$ cat src/rtl/serial_chunk_adder.sv
// serial_chunk_adder
// Multi-cycle two's-complement adder/subtractor. A WIDTH-bit operation is
// evaluated CHUNK bits per clock, least-significant chunk first, with the
// inter-chunk carry held in a register. N = WIDTH/CHUNK cycles per result.
//
// Parameters:
//   WIDTH      operand/result width (>= 2)
//   CHUNK      bits per cycle (>= 1, divides WIDTH)
// Ports:
//   clk_i       rising-edge clock
//   rst_ni      asynchronous active-low reset
//   start_i     request a new operation (accepted in IDLE or DONE)
//   a_i, b_i    operands, captured on the accepting edge
//   cin_i       carry-in (add) / borrow-in (subtract)
//   sub_i       0: a+b+cin, 1: a-b-cin
//   busy_o      operation in progress
//   done_o      one-cycle pulse, result valid
//   sum_o       result (partially updated while busy)
//   carry_o     raw carry-out of the MSB (subtract: 1 = no borrow)
//   overflow_o  signed overflow (carry into MSB xor carry out of MSB)
module serial_chunk_adder #(
  parameter int WIDTH = 16,
  parameter int CHUNK = 4
) (
  input  logic             clk_i,
  input  logic             rst_ni,
  input  logic             start_i,
  input  logic [WIDTH-1:0] a_i,
  input  logic [WIDTH-1:0] b_i,
  input  logic             cin_i,
  input  logic             sub_i,
  output logic             busy_o,
  output logic             done_o,
  output logic [WIDTH-1:0] sum_o,
  output logic             carry_o,
  output logic             overflow_o
);

  localparam int N  = WIDTH / CHUNK;
  localparam int KW = (N > 1) ? $clog2(N) : 1;

  typedef enum logic [1:0] {
    IDLE = 2'd0,
    RUN  = 2'd1,
    DONE = 2'd2
  } state_e;

  state_e           state_q, state_d;
  logic [KW-1:0]    k_q, k_d;
  logic [WIDTH-1:0] opA_q, opA_d;
  logic [WIDTH-1:0] opB_q, opB_d;
  logic             cy_q, cy_d;
  logic [WIDTH-1:0] sum_q, sum_d;
  logic             carry_q, carry_d;
  logic             ovf_q, ovf_d;

  logic [CHUNK-1:0] chunkA;
  logic [CHUNK-1:0] chunkB;
  logic [CHUNK-1:0] chunkSum;
  logic             chunkCarry;
  logic             msbCarryIn;
  logic             accept;
  logic             lastChunk;

  // Chunk adder: a CHUNK-bit full-adder chain fed by the carry register.
  // The carry into the chunk's top bit is recovered from that bit's sum
  // (s = a ^ b ^ cin), which is all the overflow detector needs.
  always_comb begin
    chunkA   = opA_q[k_q*CHUNK +: CHUNK];
    chunkB   = opB_q[k_q*CHUNK +: CHUNK];
    {chunkCarry, chunkSum} = {1'b0, chunkA} + {1'b0, chunkB}
                           + {{CHUNK{1'b0}}, cy_q};
    msbCarryIn = chunkSum[CHUNK-1] ^ chunkA[CHUNK-1] ^ chunkB[CHUNK-1];
  end

  assign accept    = ((state_q == IDLE) || (state_q == DONE)) && start_i;
  assign lastChunk = (k_q == KW'(N - 1));

  // State and datapath registers.
  always_ff @(posedge clk_i or negedge rst_ni) begin
    if (!rst_ni) begin
      state_q <= IDLE;
      k_q     <= '0;
      opA_q   <= '0;
      opB_q   <= '0;
      cy_q    <= 1'b0;
      sum_q   <= '0;
      carry_q <= 1'b0;
      ovf_q   <= 1'b0;
    end else begin
      state_q <= state_d;
      k_q     <= k_d;
      opA_q   <= opA_d;
      opB_q   <= opB_d;
      cy_q    <= cy_d;
      sum_q   <= sum_d;
      carry_q <= carry_d;
      ovf_q   <= ovf_d;
    end
  end

  // Next-state logic. Subtraction is A + ~B + ~borrow, so B is inverted and
  // the carry register seeded with cin ^ sub when the operation is accepted.
  always_comb begin
    state_d = state_q;
    k_d     = k_q;
    opA_d   = opA_q;
    opB_d   = opB_q;
    cy_d    = cy_q;
    sum_d   = sum_q;
    carry_d = carry_q;
    ovf_d   = ovf_q;

    unique case (state_q)
      IDLE, DONE: state_d = IDLE;
      RUN: begin
        sum_d[k_q*CHUNK +: CHUNK] = chunkSum;
        cy_d = chunkCarry;
        if (lastChunk) begin
          // k is cleared explicitly because N need not be a power of two.
          k_d     = '0;
          carry_d = chunkCarry;
          ovf_d   = msbCarryIn ^ chunkCarry;
          state_d = DONE;
        end else begin
          k_d = k_q + KW'(1);
        end
      end
      default: state_d = IDLE;
    endcase

    if (accept) begin
      opA_d   = a_i;
      opB_d   = b_i ^ {WIDTH{sub_i}};
      cy_d    = cin_i ^ sub_i;
      k_d     = '0;
      state_d = RUN;
    end
  end

  // Outputs.
  always_comb begin
    busy_o     = (state_q == RUN);
    done_o     = (state_q == DONE);
    sum_o      = sum_q;
    carry_o    = carry_q;
    overflow_o = ovf_q;
  end

endmodule
$ cat config.mk
export PLATFORM = ihp-sg13g2
export DESIGN_NAME = serial_chunk_adder
export DESIGN_NICKNAME = d
export VERILOG_FILES = /design/src/rtl/serial_chunk_adder.sv
export SDC_FILE = /design/constraint.sdc
export NUM_CORES = 1
export LEC_CHECK = 0
export ABC_CLOCK_PERIOD_IN_PS = 1840
export BUFFER_PORTS_ARGS = -buffer_cell sg13g2_buf_2
export CORE_UTILIZATION = 25
export DETAILED_ROUTE_END_ITERATION = 6
export SYNTH_ARGS = -nofsm -noshare
export SYNTH_HDL_FRONTEND = slang
export SYNTH_SLANG_ARGS = --single-unit
$ cat constraint.sdc
create_clock -name clk_i -period 1.84 [get_ports clk_i]
set_input_delay 0 -clock clk_i [delete_from_list [all_inputs] [get_ports clk_i]]
set_output_delay 0 -clock clk_i [all_outputs]
set_load 0.01 [all_outputs]
; ---- After elaboration in Yosys (flattened, before gate mapping)
; Index checks and enable logic that the tools add are counted.
[op_classes]
addsub = 4
eq_ne = 4
n_shift = 4
n_mux = 9
n_bitwise = 5
n_reduce_logical = 5
[ops]
columns = cell, n
row1 = 4-bit negator with 34-bit output, 1
row2 = "4-bit by 34-bit variable shift with 16-bit output, first input constant", 1
row3 = 4-bit by 34-bit variable part select with 16-bit output, 1
row4 = 16-bit by 5-bit variable part select with 4-bit output, 2
row5 = 16-bit bitwise mux, 1
row6 = 16-bit XOR, 1
row7 = 2-bit 2-to-1 mux, 6
row8 = 4-bit by 4-bit adder with 5-bit output, 1
row9 = 5-bit by 1-bit adder with 5-bit output, 1
row10 = "2-bit equality test, second input constant", 2
row11 = 1-bit XOR, 4
row12 = "3-bit by 1-bit inequality test with 1-bit output, second input constant", 1
row13 = "2-bit by 1-bit adder with 2-bit output, second input constant", 1
row14 = "2-bit by 1-bit equality test with 1-bit output, second input constant", 1
row15 = 2-bit logical NOT, 1
row16 = 1-bit 2-to-1 mux, 2
row17 = 2-bit AND reduction, 1
row18 = 2-bit nonzero test, 1
row19 = 1-bit logical AND, 1
row20 = 1-bit logical OR, 1
[totals]
register_bits = 55
inputBits = 37
output_inout_bits = 20
elab_cells = 39

; ---- Longest topological paths before layout
; Gate-level depths: netlist of the first run.
[depth]
depth_word = 6
mapped_depth = 8
ltp_nobuf = 7

; ---- Worst setup path before layout of the first run
; No wires, ideal clock.
[synth_path]
kind = register -> register
startpoint = register k_q[0]
endpoint = register sum_q[11], in the netlist sum_o[11]
setup_time_ns = 0.119
t_arrival_ns = 1.174
required_time_ns = 1.721
setup_slack_ns = 0.548
path_stages_with_launch = 8
n_path_buf = 1
period_less_slack_ns = 1.292
cell_sequence = dfrbpq_1 > buf_16 > mux4_1 > xor2_1 > mux2_1 > nand3_1 > or3_1 > nand3_1
[synth_between]
elab_chain_cells = 5
elab_cells_between_ends = 8
[synth_rtl]
columns = element, line
row1 = "start, declared", 49  ; logic [KW-1:0] k_q, k_d;
row2 = "start signal, assigned", 92  ; k_q <= k_d;
row3 = "16-bit by 5-bit variable part select with 4-bit output, on equally long branches", "69, 70"
row4 = 4-bit by 4-bit adder with 5-bit output, 71  ; {chunkCarry, chunkSum} = {1'b0, chunkA} + {1'b0, chunkB}
row5 = 5-bit by 1-bit adder with 5-bit output, 72  ; + {{CHUNK{1'b0}}, cy_q};
row6 = 4-bit by 34-bit variable part select with 16-bit output, 117  ; sum_d[k_q*CHUNK +: CHUNK] = chunkSum;
row7 = 16-bit bitwise mux (*), 117
row8 = "end signal, assigned", 96  ; sum_q <= sum_d;
row9 = "end, declared", 53  ; logic [WIDTH-1:0] sum_q, sum_d;
; Mark *: on every way between the ends. The rest lies on a longest branch, timed or not.
; A chain may end at the register's enable or synchronous reset.

; ---- Worst setup path in the final report of the first run
[layout_path]
startpoint = register k_q[0]
endpoint = register sum_q[7], in the netlist sum_o[7]
; The elaborated chain is that of the path after synthesis.

==> results_dict.tcl, run 1 <==
set metrics [dict create \
    status "finished, final reports clean" \
    initial_utilization_pct 25.4 \
    synth_area_leaders "dfrbpq_1 (53%), mux2_1 (11%), xnor2_1 (6.3%)" \
    port_buffers 56 \
    core_um2 19800 \
    cts-hold-fix-buffers 0 \
    ios 57 \
    synth_top_area_share_pct 53.5 \
    nFillCells 1317 \
    yosys_warnings 1 \
    antenna_found_initial 0 \
    root_buffer "buf_8" \
    cp_max_fo 8 \
    drv_fanout 0 \
    slew_viol_final 0 \
    fin_setup_tns_ps 0 \
    die_area_um2 31300 \
    cts.htree.levels 3 \
    cts_sinks 55 \
    overflow 0 \
    drc 0 \
    seq_area_um2 2690 \
    finalClockSkew_ps 4.51 \
    cp.arrival_ps 1740 \
    rsz0062_at_grt "false" \
    final_common_cell "buf_2" \
    fin_crit_sh_pct 91.9 \
    crit_required_ps 1890 \
    hp-start "a_i[3]" \
    wl_per_cell_um 30.5 \
    cts_tree "done" \
    cts_buffer_depth 2 \
    area_growth_syn_to_layout_pct 14.7 \
    slew_headroom_pct 85.4 \
    via_per_inst 6.18 \
    synth_top_cell_by_area "dfrbpq_1" \
    busiest_layer "Metal2" \
    multi_input_area_um2 2150 \
    holdWs_ps 14.2 \
    syn_area_per_cell_um2 21.3 \
    num_vias 1922 \
    post-route-min-period_ps 1690 \
    numCtsBuffers 9 \
    clkSlewWorstSetupHoldPaths_ps 30 \
    ys_seq_area_share_pct 53.5 \
    grt_pass1_wl_um 14700 \
    cp-startpoint "k_q[0]" \
    ant_nets 0 \
    cts_setup_buffers 0 \
    syn_inst 236 \
    metal3_usage_pct 7.48 \
    tap-cell-count 0 \
    grt_pass1_vias 2116 \
    wl_um 9480 \
    first_pass_iters 4 \
    grt_usage_pct 4.30 \
    drive_above_1_share_pct 23.5 \
    hold_viol_final 0 \
    final_cell_mix "buf_2 (56), dfrbpq_1 (55), mux2_1 (31)" \
    post_cts_resized 0 \
    setup_viol 0 \
    cp-end-kind "register" \
    drv_cap 0 \
    fmax_ghz 0.592 \
    grtUsagemetal4_pct 0 \
    grt_max_degree 9 \
    fp-row-count 37 \
    grtUsagemetal2_pct 9.92 \
    r2r-start "k_q[0]" \
    drtIter0Drc 85 \
    syn_area_um2 5040 \
    gp_congestion 0.510 \
    startpoint_type "register" \
    path_class "register to register" \
    synth_seq_cells 55 \
    tightest_slew_ps 367 \
    antennaDiodeCount 0 \
    hpwlAfterDp_um 7690 \
    ys_types 29 \
    clk_latency_ps 180 \
    syn-num-nets 273 \
    nNetsFinal 349 \
    hp-class "primary input to register" \
    fp.dieH_um 177 \
    die_x_um 177 \
]
## worst max-delay path: stages (launching register included)
cell and delay [ps]:
dfrbpq_1 370, buf_1 270, mux4_1 370, or2_1 170, a22oi_1 180, nand3b_1 120
nand3_1 90
## cells by family after synthesis
family	Yosys count	synth area share, %
buffers and inverters	18	3.78
flip-flops	55	53.5
AND/OR/NAND/NOR	65	11.6
XOR/XNOR	25	7.20
multiplexers	40	17.6
AO/OA/AOI/OAI	33	6.30
## synth_stat cells
master and instances:
nor2_2 2, mux2_2 1, nor2_1 9, buf_16 1, or2_1 1, buf_1 9, or3_1 2, and2_1 5
nor3_2 4, buf_4 2, a221oi_1 1, mux4_1 8, nand2_1 26, xor2_1 3, nand3b_1 4, dfrbpq_1 55
nand3_1 5, xnor2_1 22, nor2b_1 2, a21o_1 2, o21ai_1 25, mux2_1 31, or3_2 1, a22oi_1 3
nor3_1 1, buf_8 1, nand2b_1 3, inv_1 5, a21oi_1 2
## flip-flops by register name (all words and copies together), names as in the netlist
register / cells
opA_q: 16
opB_q: 16
sum_o: 16
k_q: 2
state_q: 2
carry_o: 1
cy_q: 1
overflow_o: 1
## path summary, 6_finish.rpt
| path | endpoint | slack, ps | cells past startpoint |
|---|---|---|---|
| max in group asynchronous | carry_o | 1250 | 3 |
| hold / removal | opA_q[3] | 10 | 2 |
| min in group asynchronous | opA_q[11] | 90 | 1 |
| hold reg to reg | opB_q[11] | 280 | 2 |
| setup reg to reg | sum_o[7] | 150 | 6 |
| setup / recovery | sum_o[7] | 150 | 6 |
## layout make-up
cell class                      instances  share of cell area, %
Sequential cell                        55                   46.6
Multi-Input combinational cell        163                   37.3
Timing Repair Buffer                   78                   11.9
Clock buffer                            9                   3.67
Inverter                                5                  0.471
Clock inverter                          1                 0.0942
## through the flow
step                      cell area [um^2]  setup slack (ps)  util [%]  std cells
after floorplan                       5040               548         -        236
after global routing                  5780              23.2      29.2        311
after detailed placement              5530               163      27.9        299
final                                 5780               150      29.2        311
after CTS                             5750               153      29.0        309
after global placement                5530               231      27.9        299
## metal layers
layer	up-vias	wire length, um
Metal1	1020	-
Metal2	884	4790
Metal3	16	4580
Metal4	2	100
Metal5	-	7
Power of run 1 is left out: the tool's default activity adds up to more than one toggle a clock period on the data nets, which glitch-free logic cannot reach.
==> run 2, diff against run 1 <==
Settings changed: PLACE_DENSITY_LB_ADDON set to 0.08.
==> results_dict.tcl, run 2 (synthesized netlist as in run 1, its figures left out) <==
set metrics [dict create \
    hp-start "a_i[11]" \
    cp_max_fo 8 \
    tap-cell-count 0 \
    area_growth_syn_to_layout_pct 16.5 \
    hold_viol_final 0 \
    dr_wl_metal3_um 4720 \
    rr_worst_depth 7 \
    path_class "register to register" \
    grt_pass1_wl_um 15300 \
    wl_um 10000 \
    status "finished, final reports clean" \
    clk_latency_ps 180 \
    grtUsagemetal4_pct 0 \
    final_common_cell "buf_2" \
    core_um2 19800 \
    root_buffer "buf_8" \
    rsz0062_at_grt "false" \
    grt_pass1_vias 2201 \
    nNetsFinal 355 \
    r2r_slack_ps 190 \
    antenna_found_initial 0 \
    overflow 0 \
    cts_sinks 55 \
    grt_usage_pct 4.56 \
    hp-class "primary input to register" \
    fmax_ghz 0.605 \
    cp.arrival_ps 1710 \
    fp.dieH_um 177 \
    initial_utilization_pct 25.4 \
    fp-row-count 37 \
    r2r-start "k_q[0]" \
    tightest_slew_ps 401 \
    busiest_layer "Metal2" \
    min_path_cells 2 \
    metal2Wirelength_um 5220 \
    num_vias 1927 \
    drc 0 \
    crit_required_ps 1900 \
    clkSlewWorstSetupHoldPaths_ps 30 \
    cts_setup_buffers 0 \
    holdPathEnd "opA_q[11]" \
    ant_nets 0 \
    cts_buffer_depth 2 \
    port_buffers 56 \
    gp_congestion 0.485 \
    grt_max_degree 9 \
    grtUsagemetal2_pct 10.9 \
    final_cell_mix "buf_2 (58), dfrbpq_1 (55), mux2_1 (31)" \
    via_per_inst 6.08 \
    drv_cap 0 \
    slew_headroom_pct 84.0 \
    cts_tree "done" \
    wl_per_cell_um 31.6 \
    post-route-min-period_ps 1650 \
    numCtsBuffers 9 \
    drive_above_1_share_pct 23.7 \
    hpwlAfterDp_um 7950 \
    cts.htree.levels 3 \
    metal3_usage_pct 7.66 \
    drtIter0Drc 53 \
    fin_setup_tns_ps 0 \
    slew_viol_final 0 \
    drv_fanout 0 \
    antennaDiodeCount 0 \
    cp-end-kind "register" \
    die_x_um 177 \
    fin_crit_sh_pct 89.9 \
    die_area_um2 31300 \
    setup_viol 0 \
    startpoint_type "register" \
    dr_wl_metal4_um 87 \
    ios 57 \
    first_pass_iters 4 \
    finalClockSkew_ps 3.78 \
    r2r_end "sum_o[10]" \
]
==> run 2: worst max-delay path, stage by stage, from the launching register on <==
cell and delay, ps:
dfrbpq_1 390, buf_2 230, mux4_1 310, nor2_2 120, nor3_2 80, nor2_2 80, xnor2_1 180, mux2_1 140
==> run 2: what timing repair did <==
| action | 4_1_cts | 5_1_grt |
|---|---|---|
| gates resized for setup | 0 | 0 |
| endpoints found under the hold margin | 5 | 2 |
| hold buffers | 5 | 2 |
==> run 2: routing by layer <==
layer   vias to the layer above  part of all wire, %
Metal1                     1038                    -
Metal2                      880                   52
Metal3                        9                   47
Metal4                        0                 0.87
Metal5                        -                    0
==> run 2: area by class of cell <==
| class | instances | area (um^2) |
|---|---|---|
| fillers | 1324 | 13900 |
| flip-flops and latches | 55 | 2690 |
| multi-input cells | 163 | 2150 |
| repair buffers | 84 | 778 |
| clock buffers | 9 | 212 |
| inverters | 5 | 27.2 |
| clock inverters | 1 | 5.44 |
==> run 2: worst max-delay path by stage <==
| stage | from | to | slack (ps) | cells past startpoint |
|---|---|---|---|---|
| after floorplan | k_q[0] | sum_o[11] | 550 | 7 |
| after global placement | k_q[0] | sum_o[11] | 190 | 6 |
| after detailed placement | k_q[0] | sum_o[11] | 190 | 6 |
| after CTS | k_q[0] | sum_o[11] | 170 | 6 |
| after global routing | k_q[0] | sum_o[11] | 40 | 6 |
| final | k_q[0] | sum_o[10] | 190 | 7 |
==> run 2: stage by stage <==
stage | instance area, um^2 | instances | setup WS [ps] | hold WS (ps) | utilization, %
2_1_floorplan | 5040 | 236 | 548 | 97.0 | -
3_3_place_gp | 5540 | 300 | 194 | 190 | 28.0
3_5_place_dp | 5540 | 300 | 194 | 190 | 28.0
4_1_cts | 5840 | 315 | 169 | 0.356 | 29.5
5_1_grt | 5870 | 317 | 36.1 | 1.34 | 29.6
6_report | 5870 | 317 | 186 | 16.5 | 29.6
Power of run 2 is left out for the same reason.
